This design was run with modified .lib files in place of the original ASAP7 PDK's. Gate delays, capacitances and power were changed (see the excerpt below), so these are not the results of the original ASAP7. The PDK's .lef, .gds and wire RC files are unchanged.

$ cat src/rtl/softmax_pkg.sv
// ---------------------------------------------------------------------------
// softmax_pkg : shared types and bus widths for the softmax sequencer/core
// Rev 1.0
// ---------------------------------------------------------------------------
`default_nettype none

package softmax_pkg;

  typedef enum logic [1:0] {
    FILL = 2'd0,
    RUN  = 2'd1,
    HOLD = 2'd2
  } state_t;

  localparam int c_num_inputs   = 4;
  localparam int c_exp_width    = 4;
  localparam int c_mant_width   = 3;
  localparam int c_core_latency = 2;
  localparam int c_word_w       = c_exp_width + c_mant_width;
  localparam int c_core_in_w    = c_num_inputs * c_word_w;
  localparam int c_core_exp_w   = c_num_inputs * c_exp_width;

  function automatic int lane_lo(input int lane, input int word_w);
    return lane * word_w;
  endfunction

endpackage

`default_nettype wire

$ cat src/rtl/softmax_sequencer_latency_counter.sv
// ---------------------------------------------------------------------------
// latency_counter : loadable down-counter that stops at zero
// Rev 1.0
// ---------------------------------------------------------------------------
`default_nettype none

module latency_counter
  import softmax_pkg::*;
#(
  parameter int LOAD_VALUE = c_core_latency,
  localparam int CNT_W     = $clog2(LOAD_VALUE + 1)
) (
  input  logic clk,
  input  logic rst,
  input  logic i_load,
  input  logic i_dec,
  output logic o_zero
);

  logic [CNT_W-1:0] r_cnt;

  always_ff @(posedge clk or posedge rst) begin
    if (rst) begin
      r_cnt <= '0;
    end else if (i_load) begin
      r_cnt <= CNT_W'(LOAD_VALUE);
    end else if (i_dec && (r_cnt != '0)) begin
      r_cnt <= r_cnt - CNT_W'(1);
    end
  end

  assign o_zero = (r_cnt == '0);

endmodule

`default_nettype wire

$ cat src/rtl/softmax_sequencer.sv
// ---------------------------------------------------------------------------
// softmax_sequencer : serial element packer, core-latency wait, result buffer
// Rev 1.0
// ---------------------------------------------------------------------------
`default_nettype none

module softmax_sequencer
  import softmax_pkg::*;
#(
  parameter int NUM_INPUTS   = c_num_inputs,
  parameter int EXP_WIDTH    = c_exp_width,
  parameter int MANT_WIDTH   = c_mant_width,
  parameter int CORE_LATENCY = c_core_latency,
  localparam int WORD_W      = EXP_WIDTH + MANT_WIDTH,
  localparam int IDX_W       = $clog2(NUM_INPUTS)
) (
  input  logic                            clk,
  input  logic                            rst,
  input  logic                            in_valid,
  output logic                            in_ready,
  input  logic [WORD_W-1:0]               in_data,
  input  logic                            in_last,
  output logic [NUM_INPUTS*WORD_W-1:0]    core_in,
  input  logic [MANT_WIDTH-1:0]           core_mant,
  input  logic [NUM_INPUTS*EXP_WIDTH-1:0] core_exp,
  output logic                            out_valid,
  input  logic                            out_ready,
  output logic [MANT_WIDTH-1:0]           out_mant,
  output logic [NUM_INPUTS*EXP_WIDTH-1:0] out_exp,
  output logic                            out_err,
  output logic                            busy
);

  state_t                          r_state;
  state_t                          w_state_nxt;
  logic [IDX_W-1:0]                r_idx;
  logic [NUM_INPUTS*WORD_W-1:0]    r_lanes;
  logic                            r_err;
  logic                            r_out_valid;
  logic                            r_out_err;
  logic [MANT_WIDTH-1:0]           r_out_mant;
  logic [NUM_INPUTS*EXP_WIDTH-1:0] r_out_exp;

  logic w_accept;
  logic w_last_lane;
  logic w_close;
  logic w_cnt_zero;
  logic w_capture;
  logic w_deliver;

  assign w_accept    = in_valid && (r_state == FILL);
  assign w_last_lane = (r_idx == IDX_W'(NUM_INPUTS - 1));
  assign w_close     = w_accept && (in_last || w_last_lane);
  assign w_capture   = (r_state == RUN) && w_cnt_zero;
  // r_out_valid is only ever set while in HOLD
  assign w_deliver   = r_out_valid && out_ready;

  latency_counter #(
    .LOAD_VALUE (CORE_LATENCY)
  ) u_latency_counter (
    .clk    (clk),
    .rst    (rst),
    .i_load (w_close),
    .i_dec  (r_state == RUN),
    .o_zero (w_cnt_zero)
  );

  always_ff @(posedge clk or posedge rst) begin
    if (rst) begin
      r_state <= FILL;
    end else begin
      r_state <= w_state_nxt;
    end
  end

  always_comb begin
    w_state_nxt = r_state;
    in_ready    = 1'b0;
    case (r_state)
      FILL: begin
        in_ready = 1'b1;
        if (w_close) w_state_nxt = RUN;
      end
      RUN: begin
        if (w_cnt_zero) w_state_nxt = HOLD;
      end
      HOLD: begin
        if (out_ready) w_state_nxt = FILL;
      end
      default: w_state_nxt = FILL;
    endcase
  end

  always_ff @(posedge clk or posedge rst) begin
    if (rst) begin
      r_idx       <= '0;
      r_lanes     <= '0;
      r_err       <= 1'b0;
      r_out_valid <= 1'b0;
      r_out_err   <= 1'b0;
      r_out_mant  <= '0;
      r_out_exp   <= '0;
    end else begin
      if (w_accept) begin
        // On close, every lane above the written one is zero-padded
        for (int i = 0; i < NUM_INPUTS; i++) begin
          if (IDX_W'(i) == r_idx) begin
            r_lanes[lane_lo(i, WORD_W) +: WORD_W] <= in_data;
          end else if (w_close && (IDX_W'(i) > r_idx)) begin
            r_lanes[lane_lo(i, WORD_W) +: WORD_W] <= '0;
          end
        end
        r_idx <= w_close ? '0 : r_idx + IDX_W'(1);
        if (w_close) r_err <= w_last_lane && !in_last;
      end
      if (w_capture) begin
        r_out_mant  <= core_mant;
        r_out_exp   <= core_exp;
        r_out_err   <= r_err;
        r_out_valid <= 1'b1;
      end else if (w_deliver) begin
        r_out_valid <= 1'b0;
      end
    end
  end

  assign core_in   = r_lanes;
  assign out_valid = r_out_valid;
  assign out_mant  = r_out_mant;
  assign out_exp   = r_out_exp;
  assign out_err   = r_out_err;
  assign busy      = (r_state != FILL) || (r_idx != '0);

endmodule

`default_nettype wire

$ cat config.mk
export PLATFORM = asap7
export DESIGN_NAME = softmax_sequencer
export DESIGN_NICKNAME = d
export VERILOG_FILES = /design/src/rtl/softmax_pkg.sv /design/src/rtl/softmax_sequencer_latency_counter.sv /design/src/rtl/softmax_sequencer.sv
export SDC_FILE = /design/constraint.sdc
export NUM_CORES = 1
export LEC_CHECK = 0
export ABC_CLOCK_PERIOD_IN_PS = 580
export BUFFER_PORTS_ARGS = -buffer_cell BUFx3_ASAP7_75t_R
export CORE_MARGIN = 1
export CORE_UTILIZATION = 50
export CORNER = WC
export CTS_CLUSTER_SIZE = 24
export DETAILED_ROUTE_END_ITERATION = 12
export GPL_ROUTABILITY_DRIVEN = 1
export GPL_TIMING_DRIVEN = 1
export PLACE_DENSITY = 0.77
export SLEW_MARGIN = 20
export SYNTH_ARGS = -nofsm -noshare
export SYNTH_HDL_FRONTEND = slang
export SYNTH_SLANG_ARGS = --single-unit
export WC_NLDM_LIB_FILES = /design/modified/asap7sc7p5t_AO_RVT_SS_nldm_211120.lib /design/modified/asap7sc7p5t_INVBUF_RVT_SS_nldm_220122.lib /design/modified/asap7sc7p5t_OA_RVT_SS_nldm_211120.lib /design/modified/asap7sc7p5t_SIMPLE_RVT_SS_nldm_211120.lib /design/modified/asap7sc7p5t_SEQ_RVT_SS_nldm_220123.lib
$ cat constraint.sdc
# times in ps, capacitances in fF
create_clock -name clk -period 580 [get_ports clk]
set_input_delay 0 -clock clk [delete_from_list [all_inputs] [get_ports clk]]
set_output_delay 0 -clock clk [all_outputs]
set_load 1 [all_outputs]
$ cat asap7_excerpts/config.mk
# Some lines of asap7/config.mk
# A value set with ?= is a default, which the design's own settings replace.
export DONT_USE_CELLS          = *x1p*_ASAP7* *xp*_ASAP7*
export DONT_USE_CELLS          += SDF* ICG*
export MIN_ROUTING_LAYER       ?= M2
export MIN_CLK_ROUTING_LAYER   ?= M4
export MAX_ROUTING_LAYER       ?= M7
$ cat asap7_excerpts/tech.lef
# Some lines of asap7/lef/asap7_tech_1x_201209.lef
LAYER M2
  TYPE ROUTING ;
  DIRECTION HORIZONTAL ;
  WIDTH 0.018 ;
  PITCH 0.045 0.036 ;
END M2
LAYER M3
  TYPE ROUTING ;
  DIRECTION VERTICAL ;
  PITCH 0.036 ;
  WIDTH 0.018 ;
END M3
LAYER M4
  TYPE ROUTING ;
  DIRECTION HORIZONTAL ;
  PITCH 0.048 ;
  WIDTH 0.024 ;
END M4
LAYER M5
  TYPE ROUTING ;
  DIRECTION VERTICAL ;
  PITCH 0.048 ;
  WIDTH 0.024 ;
END M5
LAYER M6
  TYPE ROUTING ;
  DIRECTION HORIZONTAL ;
  PITCH 0.064 ;
  WIDTH 0.032 ;
END M6
LAYER M7
  TYPE ROUTING ;
  DIRECTION VERTICAL ;
  PITCH 0.064 ;
  WIDTH 0.032 ;
  TYPE ROUTING ;
  DIRECTION VERTICAL ;
END M7
# Some lines of asap7/lef/asap7sc7p5t_28_R_1x_220121a.lef
SITE asap7sc7p5t
  CLASS CORE ;
  SIZE 0.054 BY 0.270 ;
END asap7sc7p5t
$ cat asap7_excerpts/setRC.tcl
# Some lines of asap7/setRC.tcl
# kohm/um and fF/um, for estimates until the routed wires are extracted.
set_layer_rc -layer M2 -resistance 4.62311E-02 -capacitance 1.84542E-01
set_layer_rc -layer M3 -resistance 3.63251E-02 -capacitance 1.53955E-01
set_layer_rc -layer M4 -resistance 2.03083E-02 -capacitance 1.89434E-01
set_layer_rc -layer M5 -resistance 1.93005E-02 -capacitance 1.71593E-01
set_layer_rc -layer M6 -resistance 1.18619E-02 -capacitance 1.76146E-01
set_layer_rc -layer M7 -resistance 1.25311E-02 -capacitance 1.47030E-01
set_wire_rc -signal -resistance 3.23151E-02 -capacitance 1.73323E-01
set_wire_rc -clock -resistance 5.13971E-02 -capacitance 1.44549E-01
$ cat asap7_excerpts/modified/cells.lib
/* modified .lib: these are not the original PDK's values */
/* An excerpt, not the whole library; the values are the modified ones that the flow read. It holds,
   for a selection of cell families, the type with the most total area after synthesis of the first
   run. It also covers part of the worst setup path after synthesis of the first run. Some of that
   path's arcs have their delay table, with only the index points near the path's slews and loads.
   Of an arc's conditions, only those that set its delay on the path are kept. The other tables are
   samples, cut to their first index points. Units and nominal conditions, the same in each file,
   are given once. Other cells, attributes and tables are omitted. */
/* /design/modified/asap7sc7p5t_AO_RVT_SS_nldm_211120.lib (modified) */
library (asap7sc7p5t_AO_RVT_SS_nldm_211120) {
  delay_model : table_lookup;
  capacitive_load_unit (1,ff);
  leakage_power_unit : "1pW";
  time_unit : "1ps";
  voltage_unit : "1V";
  input_threshold_pct_fall : 50;
  input_threshold_pct_rise : 50;
  nom_voltage : 0.63;
  output_threshold_pct_fall : 50;
  output_threshold_pct_rise : 50;
  slew_lower_threshold_pct_fall : 10;
  slew_lower_threshold_pct_rise : 10;
  slew_upper_threshold_pct_fall : 90;
  slew_upper_threshold_pct_rise : 90;
  lu_table_template (delay_template_7x7_x1) {
    variable_1 : input_net_transition;
    variable_2 : total_output_net_capacitance;
  }
  cell (AO21x2_ASAP7_75t_R) {
    area : 0.10206;
    pin (Y) {
      direction : output;
      function : "(A1 * A2) + (B)";
      timing () {
        related_pin : "B";
        timing_sense : positive_unate;
        timing_type : combinational;
        when : "(!A1 * A2)";
        cell_rise (delay_template_7x7_x1) {
          index_1 ("20, 40, 80");
          index_2 ("1.44, 2.88, 5.76");
          values ( \
            "43.7292, 51.8908, 67.0674", \
            "54.2232, 62.416, 77.5789", \
            "69.0267, 77.5197, 92.7972" \
          );
        }
      }
    }
    pin (A1) {
      direction : input;
      capacitance : 0.597345;
    }
    pin (A2) {
      direction : input;
      capacitance : 0.614436;
    }
    pin (B) {
      direction : input;
      capacitance : 0.615134;
    }
  }
  cell (AO22x1_ASAP7_75t_R) {
    area : 0.13122;
    leakage_power () {
      value : 619.149;
    }
    pin (Y) {
      direction : output;
      function : "(A1 * A2) + (B1 * B2)";
    }
    pin (A1) {
      direction : input;
      capacitance : 0.403001;
    }
    pin (A2) {
      direction : input;
      capacitance : 0.441588;
    }
    pin (B1) {
      direction : input;
      capacitance : 0.42898;
    }
    pin (B2) {
      direction : input;
      capacitance : 0.458642;
    }
  }
}
/* /design/modified/asap7sc7p5t_INVBUF_RVT_SS_nldm_220122.lib (modified) */
library (asap7sc7p5t_INVBUF_RVT_SS_nldm_211120) {
  lu_table_template (delay_template_7x7_x1) {
    variable_1 : input_net_transition;
    variable_2 : total_output_net_capacitance;
  }
  cell (BUFx6f_ASAP7_75t_R) {
    area : 0.1458;
    leakage_power () {
      value : 2545.97;
    }
    pin (Y) {
      direction : output;
      function : "A";
      timing () {
        related_pin : "A";
        timing_sense : positive_unate;
        timing_type : combinational;
        cell_fall (delay_template_7x7_x1) {
          index_1 ("20, 40, 80, 160");
          index_2 ("2.88, 5.76, 11.52, 23.04");
          values ( \
            "48.1097, 53.7615, 63.1896, 79.8816", \
            "59.6003, 65.2907, 74.6694, 91.3017", \
            "76.5206, 82.6388, 92.5771, 109.593", \
            "98.8413, 105.601, 116.23, 133.93" \
          );
        }
      }
    }
    pin (A) {
      direction : input;
      capacitance : 1.08566;
    }
  }
  cell (INVx1_ASAP7_75t_R) {
    area : 0.04374;
    leakage_power () {
      value : 240.434;
    }
    pin (Y) {
      direction : output;
      function : "!A";
      timing () {
        related_pin : "A";
        timing_sense : negative_unate;
        timing_type : combinational;
        cell_rise (delay_template_7x7_x1) {
          index_1 ("5, 10, 20");
          index_2 ("0.72, 1.44");
          values ( \
            "13.4136, 19.7415", \
            "15.8024, 22.1739", \
            "20.5335, 27.0389" \
          );
        }
      }
    }
    pin (A) {
      direction : input;
      capacitance : 0.613492;
    }
  }
}
/* /design/modified/asap7sc7p5t_OA_RVT_SS_nldm_211120.lib (modified) */
library (asap7sc7p5t_OA_RVT_SS_nldm_211120) {
  lu_table_template (delay_template_7x7_x1) {
    variable_1 : input_net_transition;
    variable_2 : total_output_net_capacitance;
  }
  power_lut_template (power_template_7x7_x1) {
    variable_1 : input_transition_time;
    variable_2 : total_output_net_capacitance;
  }
  cell (OA211x2_ASAP7_75t_R) {
    area : 0.11664;
    pin (Y) {
      direction : output;
      function : "(A1 * B * C) + (A2 * B * C)";
      timing () {
        related_pin : "B";
        timing_sense : positive_unate;
        timing_type : combinational;
        when : "(A1 * A2 * C)";
        cell_fall (delay_template_7x7_x1) {
          index_1 ("20, 40, 80");
          index_2 ("1.44, 2.88");
          values ( \
            "89.8115, 99.519", \
            "100.77, 110.47", \
            "124.484, 133.928" \
          );
        }
      }
    }
    pin (A1) {
      direction : input;
      capacitance : 0.524921;
    }
    pin (A2) {
      direction : input;
      capacitance : 0.558427;
    }
    pin (B) {
      direction : input;
      capacitance : 0.423333;
    }
    pin (C) {
      direction : input;
      capacitance : 0.435181;
    }
  }
  cell (OA21x2_ASAP7_75t_R) {
    area : 0.10206;
    leakage_power () {
      value : 1023.23;
    }
    pin (Y) {
      direction : output;
      function : "(A1 * B) + (A2 * B)";
      internal_power () {
        related_pin : "B";
        when : "(!A1 * A2)";
        rise_power (power_template_7x7_x1) {
          index_1 ("5, 10");
          index_2 ("1.44, 2.88");
          values ( \
            "0.165185, 0.172441", \
            "0.162874, 0.169874" \
          );
        }
      }
    }
    pin (A1) {
      direction : input;
      capacitance : 0.595086;
    }
    pin (A2) {
      direction : input;
      capacitance : 0.629792;
    }
    pin (B) {
      direction : input;
      capacitance : 0.616665;
    }
  }
}
/* /design/modified/asap7sc7p5t_SIMPLE_RVT_SS_nldm_211120.lib (modified) */
library (asap7sc7p5t_SIMPLE_RVT_SS_nldm_211120) {
  lu_table_template (delay_template_7x7_x1) {
    variable_1 : input_net_transition;
    variable_2 : total_output_net_capacitance;
  }
  power_lut_template (power_template_7x7_x1) {
    variable_1 : input_transition_time;
    variable_2 : total_output_net_capacitance;
  }
  cell (AND3x4_ASAP7_75t_R) {
    area : 0.20412;
    leakage_power () {
      value : 3115.24;
    }
    pin (Y) {
      direction : output;
      function : "(A * B * C)";
      timing () {
        related_pin : "B";
        timing_sense : positive_unate;
        timing_type : combinational;
        cell_fall (delay_template_7x7_x1) {
          index_1 ("20, 40");
          index_2 ("2.88, 5.76");
          values ( \
            "79.2302, 88.8857", \
            "92.6557, 102.284" \
          );
        }
      }
    }
    pin (A) {
      direction : input;
      capacitance : 0.864575;
    }
    pin (B) {
      direction : input;
      capacitance : 0.825505;
    }
    pin (C) {
      direction : input;
      capacitance : 0.855136;
    }
  }
  cell (NAND2x1_ASAP7_75t_R) {
    area : 0.08748;
    leakage_power () {
      value : 611.94;
    }
    pin (Y) {
      direction : output;
      function : "(!A) + (!B)";
      timing () {
        related_pin : "A";
        timing_sense : negative_unate;
        timing_type : combinational;
        cell_rise (delay_template_7x7_x1) {
          index_1 ("5, 10");
          index_2 ("0.72, 1.44, 2.88");
          values ( \
            "24.4558, 32.2105, 47.3929", \
            "27.1421, 34.9633, 50.2088" \
          );
        }
      }
      internal_power () {
        related_pin : "B";
        rise_power (power_template_7x7_x1) {
          index_1 ("5, 10");
          index_2 ("0.72, 1.44");
          values ( \
            "0.142447, 0.146903", \
            "0.136597, 0.142176" \
          );
        }
      }
    }
    pin (A) {
      direction : input;
      capacitance : 1.13763;
    }
    pin (B) {
      direction : input;
      capacitance : 1.13707;
    }
  }
  cell (NOR2x1_ASAP7_75t_R) {
    area : 0.08748;
    leakage_power () {
      value : 500.436;
    }
    pin (Y) {
      direction : output;
      function : "(!A * !B)";
      timing () {
        related_pin : "B";
        timing_sense : negative_unate;
        timing_type : combinational;
        cell_rise (delay_template_7x7_x1) {
          index_1 ("10, 20, 40");
          index_2 ("0.72, 1.44");
          values ( \
            "17.9491, 24.2887", \
            "21.9634, 28.2586", \
            "27.256, 35.7263" \
          );
        }
      }
    }
    pin (A) {
      direction : input;
      capacitance : 1.22227;
    }
    pin (B) {
      direction : input;
      capacitance : 1.24235;
    }
  }
  cell (OR3x1_ASAP7_75t_R) {
    area : 0.08748;
    leakage_power () {
      value : 444.644;
    }
    pin (Y) {
      direction : output;
      function : "(A) + (B) + (C)";
      timing () {
        related_pin : "A";
        timing_sense : positive_unate;
        timing_type : combinational;
        cell_rise (delay_template_7x7_x1) {
          index_1 ("5, 10");
          index_2 ("0.72, 1.44");
          values ( \
            "21.5609, 27.023", \
            "23.5155, 29.0045" \
          );
        }
      }
    }
    pin (A) {
      direction : input;
      capacitance : 0.642539;
    }
    pin (B) {
      direction : input;
      capacitance : 0.597757;
    }
    pin (C) {
      direction : input;
      capacitance : 0.598366;
    }
  }
  cell (TIEHIx1_ASAP7_75t_R) {
    area : 0.04374;
    leakage_power () {
      value : 0.789964;
    }
    pin (H) {
      direction : output;
      function : "1";
    }
  }
}
/* /design/modified/asap7sc7p5t_SEQ_RVT_SS_nldm_220123.lib (modified) */
library (asap7sc7p5t_SEQ_RVT_SS_nldm_220123) {
  lu_table_template (delay_template_7x7) {
    variable_1 : input_net_transition;
    variable_2 : total_output_net_capacitance;
  }
  power_lut_template (passive_power_template_7x1) {
    variable_1 : input_transition_time;
  }
  cell (DFFASRHQNx1_ASAP7_75t_R) {
    area : 0.37908;
    leakage_power () {
      value : 1962.15;
    }
    pin (QN) {
      direction : output;
      function : "IQN";
      timing () {
        related_pin : "CLK";
        timing_sense : non_unate;
        timing_type : rising_edge;
        cell_fall (delay_template_7x7) {
          index_1 ("5, 10, 20");
          index_2 ("0.72, 1.44, 2.88");
          values ( \
            "93.2005, 104.05, 120.517", \
            "95.3258, 106.2, 122.67", \
            "99.6196, 110.466, 126.942" \
          );
        }
      }
    }
    pin (CLK) {
      direction : input;
      capacitance : 0.47738;
      internal_power () {
        when : "(!D * !RESETN * !SETN * !QN)";
        rise_power (passive_power_template_7x1) {
          index_1 ("5, 10, 20");
          values ( \
            "0.212268, 0.210696, 0.208206" \
          );
        }
      }
    }
    pin (D) {
      direction : input;
      capacitance : 0.580592;
    }
    pin (RESETN) {
      direction : input;
      capacitance : 0.774428;
    }
    pin (SETN) {
      direction : input;
      capacitance : 1.12905;
    }
    ff (IQN,IQNN) {
      clear : "!SETN";
      clocked_on : "CLK";
      next_state : "!D";
      preset : "!RESETN";
    }
  }
}
Results with the modified .lib:
# Word-level counts from Yosys, hierarchy flattened
# Cells that the tools add are included.
# W data, S select, Z words.
# totals
reg_bits	56
inputBits	31
output_inout_bits	51
word_cells	71
# op_classes
n_addsub	2
magnitude_cmp	3
eq_ne	9
mux	16
n_reduce_logical	29
# ops
cell	n
$mux W7	6
$reduce_bool A2 Y1	8
$mux W2	6
$reduce_and A2 Y1	5
$logic_and A1 B1 Y1	9
$logic_not A2 Y1	3
$ne A2 B2 Y1 const B	3
$pmux W2 S3	1
$eq A2 B2 Y1 const A	2
$eq A2 B2 Y1 const B	2
$gt A2 B2 Y1 const A	2
$mux W1	3
$reduce_and A3 Y1	1
$add A2 B1 Y2 const B	1
$eq A1 B2 Y1 const A	1
$eq A2 B1 Y1 const B	1
$gt A1 B2 Y1 const A	1
$logic_or A1 B1 Y1	2
$sub A2 B1 Y2 const B	1
$logic_not A1 Y1	1

# Depth between registers and ports, before layout
# Gate-level depths: netlist of the first run.
# depth
ltp_word	6
depth_mapped	7

# Hierarchy
# From an unflattened synthesis of the first run, not the netlist that was laid out.
# hier_totals
cells_unflattened	247
hier_area_um2	37.937
# by_module_without_submodules
mod	instances	cells_per_inst	area_each_um2	seq_area_each_um2
softmax_sequencer	1	236	36.421	20.470
latency_counter	1	11	1.516	0.758

# Worst setup path before layout of the first run
# No wires, ideal clock.
# synth_path
path_kind	register to register
startpoint	register r_state[1]
endpoint	register r_lanes[10] (netlist: core_in[10])
setup_ps	44.2
arrival_ps	484.8
required_time_ps	535.8
setup_slack_ps	51.0
path_stages_with_launch	7
path_buffers	2
period_less_slack_ps	529.0
path_cell_list	DFFASRHQNx1 > BUFx6f > AND3x4 > OA211x2 > BUFx6f > NOR2x1 > AO21x2
# synth_via
elab_chain_len	6
# synth_lines
element	line	rtl
start: declaration	softmax_sequencer.sv:34	state_t r_state;
start signal: assignment	softmax_sequencer.sv:72	r_state <= w_state_nxt;
$logic_not A2 Y1 *	softmax_sequencer.sv:51	assign w_accept = in_valid && (r_state == FILL);
$logic_and A1 B1 Y1 *	softmax_sequencer.sv:51	
$logic_and A1 B1 Y1	softmax_sequencer.sv:53	assign w_close = w_accept && (in_last || w_last_lane);
$logic_and A1 B1 Y1	softmax_sequencer.sv:109	end else if (w_close && (IDX_W'(i) > r_idx)) begin
$reduce_bool A2 Y1 (no line)	-	
$reduce_and A2 Y1 (no line) *	-	
end signal: indexed assignment	softmax_sequencer.sv:108	r_lanes[lane_lo(i, WORD_W) +: WORD_W] <= in_data;
end: declaration	softmax_sequencer.sv:37	logic [NUM_INPUTS*WORD_W-1:0] r_lanes;
# Every way passes the cells marked *; elsewhere a longest branch is shown, timed or not.
# A chain may end at the register's enable or synchronous reset.

# Worst setup path after layout of the first run
# layout_path
startpoint	register r_idx[1]
endpoint	register r_lanes[7] (netlist: core_in[7])
# layout_via
elab_chain_len	6
elab_cells_between_ends	9
# layout_lines
element	line	rtl
start: declaration	softmax_sequencer.sv:36	logic [IDX_W-1:0] r_idx;
start signal: assignment	softmax_sequencer.sv:113	r_idx <= w_close ? '0 : r_idx + IDX_W'(1);
$eq A2 B2 Y1	softmax_sequencer.sv:52	assign w_last_lane = (r_idx == IDX_W'(NUM_INPUTS - 1));
$logic_or A1 B1 Y1	softmax_sequencer.sv:53	
$logic_and A1 B1 Y1	softmax_sequencer.sv:53	
$logic_and A1 B1 Y1	softmax_sequencer.sv:109	
$reduce_bool A2 Y1 (no line)	-	
$reduce_and A2 Y1 (no line)	-	
# Several ways; a longest one is shown, not always the timed one.

# The excerpt's cells in the synthesized netlist of the first run
# synth_cell_usage
lib_cell	n	area_um2
DFFASRHQNx1	56	21.228
OA21x2	28	2.858
NAND2x1	31	2.712
INVx1	60	2.624
AO22x1	14	1.837
NOR2x1	9	0.787
AO21x2	7	0.714
BUFx6f	4	0.583
AND3x4	2	0.408
OR3x1	2	0.175
OA211x2	1	0.117
TIEHIx1	1	0.044
other types (11)	26	3.018
all cells	241	37.106

# Slew, load and delay along the worst setup path after synthesis of the first run
# No wires, ideal clock.
# synth_path_start
path_kind	register to register
launch_clock_arrival_ps	0.0
# synth_path_arcs
lib_cell	arc	edges	in_slew_ps	load_fF	arc_delay_ps	out_arrival_ps
DFFASRHQNx1	CLK->QN	rise->fall	0.0	1.08	96.6	96.6
BUFx6f	A->Y	fall->fall	46.4	4.89	66.3	162.9
AND3x4	B->Y	fall->fall	27.7	3.47	86.4	249.3
OA211x2	B->Y	fall->fall	38.9	1.08	97.8	347.0
BUFx6f	A->Y	fall->fall	35.6	8.68	67.5	414.6
NOR2x1	B->Y	fall->rise	37.0	0.61	25.2	439.8
AO21x2	B->Y	rise->rise	31.7	0.58	45.0	484.8
# synth_path_end
arrival_ps	484.8
required_time_ps	535.8
setup_slack_ps	51.0

Results with the modified .lib:
==> impl_metrics.toml, run 1 <==
[setup_path]
timing.rr.start = "r_idx[1]"
path_delay_family = "compound AO/OA/AOI/OAI gates"
crit_chain = "AND3x4, OA211x2, NOR2x1, AO21x2"
arrival_ps = 701
worstSetupPathType = "register to register"
end_kind = "register"
cp_num_buf_inv = 0
cp_max_fo = 7
r2r_slack_ps = 11
r2r_cells = 4
max_stage_delay_ps = 179
slowest_stage = "DFFASRHQNx1"
start_kind = "register"
r2r_end = "core_in[7]"
required_ps = 712

[min_path]
hold_class = "input pin to register"
whs_path_depth = 5
worstHoldEndpoint = "r_err"
worstHoldStart = "in_last"

[synthesis]
synth_top_area_share_pct = 57.2
synth_area_leaders = "DFFASRHQNx1 (57%), OA21x2 (7.7%), NAND2x1 (7.3%)"
synth_area_um2 = 37.1
avgSynthCellArea_um2 = 0.154
ys.warnings.count = 1
synth_seq_cells = 56
async_flop_share_pct = 100
ys_seq_area_share_pct = 57.2
synthCells = 241
yosysTopAreaCell = "DFFASRHQNx1"
synthFlopType = "DFFASRHQNx1"
yosysUniqueCellTypes = 23

[floorplanning]
core_um2 = 71.9
rows = 31
die_h_um = 10.6
chipWidth_um = 10.6
die_area_um2 = 113
io_pins = 82
initial_utilization_pct = 51.6

[power]
power_density_mw_per_mm2 = 8380
p_leak_uw = 0.254
p_int_uw = 299
netSwitchingFraction_pct = 35.8
p_clk_share_pct = 9.0
p_switching_uw = 167
combPwrFrac_pct = 52.8
vdd_ir_drop_max_mv = 2.56
pwr-share-seq_pct = 38.2

[layout]
seqCellArea_um2 = 21.2
final_cell_area_um2 = 55.5
finish.utilization_pct = 77.3
multi_input_area_um2 = 11.9
drive_gt1_share_pct = 49.3
n_antenna_cell = 0
syn_to_final_growth_pct = 49.6
fillers = 341
layout.nets = 505

[grt]
track_usage_pct = 9.22
grt_max_degree = 33
grt_pass1_wl_um = 1330
grt_pass1_vias = 2877
overflow = 0

[routing]
wl_m2_um = 274
drt.antenna.violating_nets = 0
wl_m4_um = 82
wl_m3_um = 420
vias = 3014
drt_iter0_drc = 55
wl_per_cell_um = 1.52
drc = 0
wl_um = 814
dr.pass1.iters = 4
viasPerCell = 5.61

[sta]
setup_viol = 0
maxSlewHeadroom_pct = 36.9
finalHoldViolCount = 0
worst_slew_pin_slew_ps = 202
slew_violations = 0
finalCritPeriodShare_pct = 98.0
postLayoutSetupSlackWorst_ps = 11.5
skew_ps = 20.0
post-route-min-period_ps = 569
max_freq_ghz = 1.76
hold-worst-slack_ps = 9.08
rsz0062_at_grt = "true"

[cts]
cts.htree.levels = 2
cts_buffer_depth = 2
cts_root_buf = "BUFx2"
cts_tree = "done"
path_clk_slew_ps = 145
cts_buffers = 5
cts.sinks = 56
clock_latency_ps = 163

[outcome]
outcome = "complete, no violations"

[placement]
post-place-ws_ps = 28.1
gp_congestion = 0.558
dp_hpwl_um = 545
io_buffers = 81
placed_area_um2 = 47.8

[flow_run]
drv_cap = 0
synthesized netlist by cell type (2+ instances only):
cell         count
DFFASRHQNx1     56
AND2x2           3
OAI21x1          2
OR3x1            2
AO21x1           6
AO22x1          14
INVx1           60
AND3x1           4
NOR2x1           9
BUFx3            5
OA21x2          28
NAND2x1         31
AO21x2           7
BUFx6f           4
AND3x4           2
metal layers:
layer	global-route usage [%]	part of all wire [%]
M7	0	0
M6	0	0
M5	3.02	4.5
M4	2.87	10
M3	19.6	52
M2	19.4	34
power by group through the flow:
stage / clock network (uW) / registers (uW) / logic, uW
floorplan: 0 / 172 / 169
global placement: 0 / 180 / 223
detailed placement: 0 / 181 / 226
CTS: 42.5 / 177 / 242
global route: 45.2 / 180 / 258
finish: 42.1 / 178 / 246
through the flow:
stage	total power, uW	std cells	TNS (ps)
3_5_place_dp	407	434	0
6_report	465	537	0
4_1_cts	462	534	0
5_1_grt	483	537	-6.28
2_1_floorplan	342	296	0
3_3_place_gp	403	434	0
how the worst max path moves through the flow:
stage	end	depth (start not counted)	slack (ps)	startpoint
after floorplan	core_in[10]	6	51	r_state[1]
after global placement	core_in[9]	4	38	r_state[1]
after detailed placement	core_in[7]	4	28	r_state[1]
after CTS	busy	4	13	r_state[0]
after global routing	busy	4	-6	r_state[1]
final	core_in[7]	4	11	r_idx[1]
flip-flops by register name, summed over array words and instances, names as in the netlist:
name	cells
out_err	1
core_in	28
r_state	2
r_err	1
out_mant	3
out_exp	16
u_latency_counter.r_cnt	2
r_idx	2
out_valid	1
kinds of logic after synthesis:
family	count (synthesis)	synth area share, %
buffers and inverters	70	10.5
AO/OA/AOI/OAI	59	17.3
flip-flops	56	57.2
AND/OR/NAND/NOR	55	14.8
other	1	0.118
layout by cell type, fill, tap and decap left out, types with 6 or more instances in the layout:
master / count
AO21x1: 6
AO21x2: 7
AO22x1: 14
BUFx2: 95
BUFx3: 86
DFFASRHQNx1: 56
INVx1: 59
NAND2x1: 31
NOR2x1: 9
OA21x2: 28
TIEHIx1: 56
cell type report:
class	instances	share of cell area, %
Inverter	60	4.78
Sequential cell	56	38.2
Clock buffer	5	0.657
Tap cell	62	3.26
Clock inverter	3	0.499
Tie cell	56	4.41
Multi-Input combinational cell	114	21.5
Timing Repair Buffer	181	26.7
repair_timing:
item,in CTS,in global routing
endpoints found under the hold margin,111,0
setup endpoints to repair,3,3
pin swaps,0,1
hold buffers,90,0
cloned,0,1
setup buffers,2,2
worst min-delay path, stage by stage:
cell and delay [ps]:
BUFx2 31, BUFx3 46, BUFx2 56, INVx1 31, OA22x2 64
(Power assumes the default switching activity.)
==> inputs of run 2 (changes only) <==
--- a/config.mk
+++ b/config.mk
@@ -6,15 +6,15 @@
 export NUM_CORES = 1
 export LEC_CHECK = 0
 export ABC_CLOCK_PERIOD_IN_PS = 580
-export BUFFER_PORTS_ARGS = -buffer_cell BUFx3_ASAP7_75t_R
 export CORE_MARGIN = 1
 export CORE_UTILIZATION = 50
 export CORNER = WC
 export CTS_CLUSTER_SIZE = 24
 export DETAILED_ROUTE_END_ITERATION = 12
+export DONT_BUFFER_PORTS = 1
 export GPL_ROUTABILITY_DRIVEN = 1
 export GPL_TIMING_DRIVEN = 1
-export PLACE_DENSITY = 0.77
+export PLACE_DENSITY_LB_ADDON = 0.1
 export SLEW_MARGIN = 20
 export SYNTH_ARGS = -nofsm -noshare
 export SYNTH_HDL_FRONTEND = slang
Results with the modified .lib:
==> run 2 against run 1 <==
Die area is the same. Core utilization shrank 6.5 points. Hold slack gained 7.7 ps. Cell count shrank 8.9%. Sequential cell count is the same. Critical path depth is the same. Sequential power is essentially flat. Maximum frequency grew 1.8%. Global-route usage shrank 0.32 points. First-iteration DRC count shrank 47%. Combinational power shrank 15%. Largest power group unchanged.
==> impl_metrics.toml, run 2 (same netlist as run 1, synthesis figures left out) <==
[setup_path]
worstSetupPathType = "register to register"
start_kind = "register"
max_stage_delay_ps = 165
arrival_ps = 686
cp_num_buf_inv = 0
startpoint = "r_state[1]"
r2r_cells = 4
slowest_stage = "DFFASRHQNx1"
path_depth = 4
end_kind = "register"
path_delay_family = "compound AO/OA/AOI/OAI gates"
required_ps = 708
crit_chain = "AND3x4, OA211x2, NOR2x1, AO21x2"
cp_max_fo = 7
timing.rr.start = "r_state[1]"

[floorplanning]
core_um2 = 71.9
io_pins = 82
rows = 31
die_h_um = 10.6
chipWidth_um = 10.6
initial_utilization_pct = 51.6
die_area_um2 = 113

[layout]
largest_register_ffs = 28
layout_commonest_cell = "BUFx2"
layout.nets = 457
syn_to_final_growth_pct = 37.1
n_antenna_cell = 0
stdcell_count = 489
drive_gt1_share_pct = 43.8
final_cell_mix = "BUFx2 (124), INVx1 (59), DFFASRHQNx1 (56), TIEHIx1 (56), NAND2x1 (31)"

[routing]
drt.antenna.violating_nets = 0
vias = 2802
wl_m3_um = 403
dr.pass1.iters = 3
wl_m2_um = 279
drc = 0
wl_per_cell_um = 1.65
viasPerCell = 5.73
wl_m4_um = 82
drt_iter0_drc = 29
wl_um = 807

[cts]
path_clk_slew_ps = 131
cts_buffer_depth = 2
cts_tree = "done"
cts.htree.levels = 2
cts.sinks = 56
clock_latency_ps = 157
cts_root_buf = "BUFx2"
cts_buffers = 5

[min_path]
hold_class = "input pin to asynchronous set/reset pin"

[grt]
track_usage_pct = 8.90
grt_pass1_vias = 2714
overflow = 0
grt_pass1_wl_um = 1290
grt_max_degree = 39

[placement]
place_inst = 355
gp_congestion = 0.560
dp_hpwl_um = 494
io_buffers = 0

[sta]
slew_violations = 0
worst_slew_pin_slew_ps = 212
max_freq_ghz = 1.79
finalHoldViolCount = 0
skew_ps = 17.3
hold-worst-slack_ps = 16.8
post-route-min-period_ps = 558
finalCritPeriodShare_pct = 96.3
setup_viol = 0
maxSlewHeadroom_pct = 33.9

[flow_run]
drv_cap = 0

[outcome]
outcome = "complete, no violations"

[power]
p_leak_uw = 0.207
power_uw = 426
vdd_ir_drop_max_mv = 2.71
power_density_mw_per_mm2 = 8370
run 2: cell count changes in the layout (fill, tap and decap cells not counted), moves of 2 or more:
| cell | delta |
|---|---|
| BUFx3 | -74 |
| BUFx2 | +29 |
| BUFx6f | -2 |
| INVx3 | -2 |
| INVx4 | +2 |
| INVx5 | -2 |
run 2: metrics by stage:
stage               area, um^2  util [%]  setup TNS (ps)  setup WS [ps]
floorplan                 39.5         -               0           51.0
global route              50.9      70.8           -1.68          -1.68
CTS                       49.1      68.4               0           4.67
detailed placement        40.8      56.8               0           38.3
global placement          40.8      56.8               0           45.9
finish                    50.9      70.8               0           21.6
run 2: metal layers:
layer | part of all wire [%] | GRT usage [%]
M7 | 0 | 0
M6 | 0 | 0
M5 | 5.2 | 3.13
M4 | 10 | 3.34
M3 | 50 | 18.4
M2 | 35 | 18.8
run 2: power breakdown:
| group | switching (uW) | total, uW | leakage (uW) | internal, uW |
|---|---|---|---|---|
| clock network | 28.5 | 40.1 | 0.00388 | 11.6 |
| logic | 97.2 | 210 | 0.139 | 112 |
| registers | 31.2 | 176 | 0.0638 | 145 |
| total | 157 | 426 | 0.207 | 269 |
run 2: worst paths after layout:
path / to / slack, ps
min reg2reg: out_valid / 110
max: core_in[11] / 22
max in group asynchronous: out_exp[12] / 489
max reg2reg: core_in[11] / 22
min: out_exp[6] / 17
min in group clk: r_err / 24
run 2: repair_timing:
item | in CTS | in global routing
pin swaps | 0 | 0
endpoints found under the hold margin | 111 | 10
hold buffers | 103 | 16
setup buffers | 1 | 6
endpoints found under the setup margin | 1 | 7
run 2: final cells by class:
cell class	instances	area, um^2
Sequential cell	56	21.2
Clock inverter	1	0.0875
Clock buffer	7	0.554
Timing Repair Buffer	133	10.1
Tie cell	56	2.45
Inverter	60	2.67
Tap cell	62	1.81
Fill cell	374	21.0
Multi-Input combinational cell	114	12.0
run 2: worst register-to-register path, stage delays in order (launching register included):
cell and delay, ps:
DFFASRHQNx1 165, AND3x4 121, OA211x2 147, NOR2x1 41, AO21x2 55
==> inputs of run 3 (changes only) <==
--- a/config.mk
+++ b/config.mk
@@ -15,6 +15,7 @@
 export GPL_ROUTABILITY_DRIVEN = 1
 export GPL_TIMING_DRIVEN = 1
 export PLACE_DENSITY_LB_ADDON = 0.1
+export RECOVER_POWER = 50
 export SLEW_MARGIN = 20
 export SYNTH_ARGS = -nofsm -noshare
 export SYNTH_HDL_FRONTEND = slang
Results with the modified .lib:
==> run 3 against run 2 <==
The run now ends with slew limit unresolved. Via count grew 0.82%. Sequential power is essentially flat. Hold slack gained 8.2 ps. Non-clock buffer count is the same. Routed wire length grew 0.37%. Global-route usage is the same. Critical endpoint unchanged.
==> impl_metrics.toml, run 3 (same netlist as run 1, synthesis figures left out) <==
[outcome]
outcome = "finished, violations left"
violations = "slew limit"

[floorplanning]
die_area_um2 = 113
initial_utilization_pct = 51.6
die_h_um = 10.6
rows = 31
io_pins = 82
chipWidth_um = 10.6
core_um2 = 71.9

[routing]
vias = 2825
dr.pass1.iters = 3
wl_per_cell_um = 1.66
wl_um = 810
viasPerCell = 5.78
drt_iter0_drc = 33
drc = 0
drt.antenna.violating_nets = 0

[min_path]
whs_path_depth = 5
worstHoldEndpoint = "r_err"
hold_class = "input pin to register"
worstHoldStart = "in_last"

[sta]
worst_slew_pin_slew_ps = 454
finalHoldViolCount = 0
finalCritPeriodShare_pct = 96.1
skew_ps = 17.3
slew_violations = 39
maxSlewHeadroom_pct = -41.8
max_freq_ghz = 1.79
post-route-min-period_ps = 558
setup_viol = 0

[layout]
largest_register_ffs = 28
syn_to_final_growth_pct = 36.8
layout_commonest_cell = "BUFx2"
fillers = 377
n_antenna_cell = 0
final_cell_mix = "BUFx2 (126), INVx1 (60), DFFASRHQNx1 (56), TIEHIx1 (56), NAND2x1 (31)"
drive_gt1_share_pct = 43.6
layout.nets = 457
final_cell_area_um2 = 50.8

[setup_path]
crit_chain = "AND3x4, OA211x2, NOR2x1, AO21x2"
end_kind = "register"
worstSetupPathType = "register to register"
start_kind = "register"
slowest_stage = "DFFASRHQNx1"
cp_max_fo = 7
r2r_end = "core_in[11]"
r2r_cells = 4
path_depth = 4
max_stage_delay_ps = 165
required_ps = 708
arrival_ps = 686
timing.rr.start = "r_state[1]"
path_delay_family = "compound AO/OA/AOI/OAI gates"
r2r_slack_ps = 22
cp_num_buf_inv = 0

[cts]
cts_tree = "done"
cts_buffer_depth = 2
clock_latency_ps = 157
cts.htree.levels = 2
cts_root_buf = "BUFx2"
cts_buffers = 5
path_clk_slew_ps = 129
cts.sinks = 56

[grt]
use_m3_pct = 18.4
grt_busiest_layer = "M2"
track_usage_pct = 8.90
grt_pass1_wl_um = 1290
m4_usage_pct = 3.34
use_m2_pct = 18.8
grt_max_degree = 39
grt_pass1_vias = 2714
overflow = 0

[power]
power_uw = 426
p_leak_uw = 0.205
vdd_ir_drop_max_mv = 2.71
power_density_mw_per_mm2 = 8390

[placement]
io_buffers = 0
dp_hpwl_um = 494
gp_congestion = 0.560
placed_area_um2 = 40.8

[flow_run]
drv_cap = 0
==> run 3: area by class of cell <==
class	count	area (um^2)	share of cell area (%)
Clock buffer	7	0.554	1.09
Tap cell	62	1.81	3.56
Inverter	60	2.62	5.17
Clock inverter	1	0.0875	0.172
Multi-Input combinational cell	114	12.0	23.6
Tie cell	56	2.45	4.83
Sequential cell	56	21.2	41.8
Timing Repair Buffer	133	10.0	19.7
==> run 3: what timing repair did <==
action	CTS	global route
hold endpoints to repair	111	10
setup buffers	1	6
hold buffers	103	16
endpoints found under the setup margin	1	7
==> run 3: worst max path at each step <==
stage	startpoint	end	slack (ps)
after global placement	r_state[1]	core_in[12]	46
after detailed placement	r_state[1]	core_in[11]	38
final	r_state[1]	core_in[11]	22
after floorplan	r_state[1]	core_in[10]	51
after CTS	r_state[0]	busy	5
after global routing	r_state[1]	busy	-2
==> run 3: metal layers <==
layer / wire length [um] / vias to the layer above
M1: - / 1056
M2: 280 / 1530
M3: 405 / 187
M4: 82 / 52
M5: 42 / 0
M6: 0 / 0
M7: 0 / -
==> run 3: worst register-to-register path, delay by kind of cell (launching register included) <==
| family | cells | stage delay [ps] |
|---|---|---|
| compound gates | 2 | 201 |
| flops | 1 | 165 |
| simple gates | 2 | 162 |
==> run 3: where the power goes <==
group | internal, uW | total, uW | switching, uW
Combinational | 112 | 209 | 97.2
Clock | 11.6 | 40.1 | 28.6
Sequential | 145 | 176 | 31.2
==> run 3: stage by stage <==
stage	cells	worst slack [ps]	hold slack, ps	utilization, %	TNS, ps
global placement	355	45.9	-2.26	56.8	0
finish	489	22.5	25.0	70.6	0
floorplan	296	51.0	-2.95	-	0
detailed placement	355	38.3	-2.28	56.8	0
CTS	467	4.67	-121	68.4	0
global route	489	-1.68	10.1	70.6	-1.68
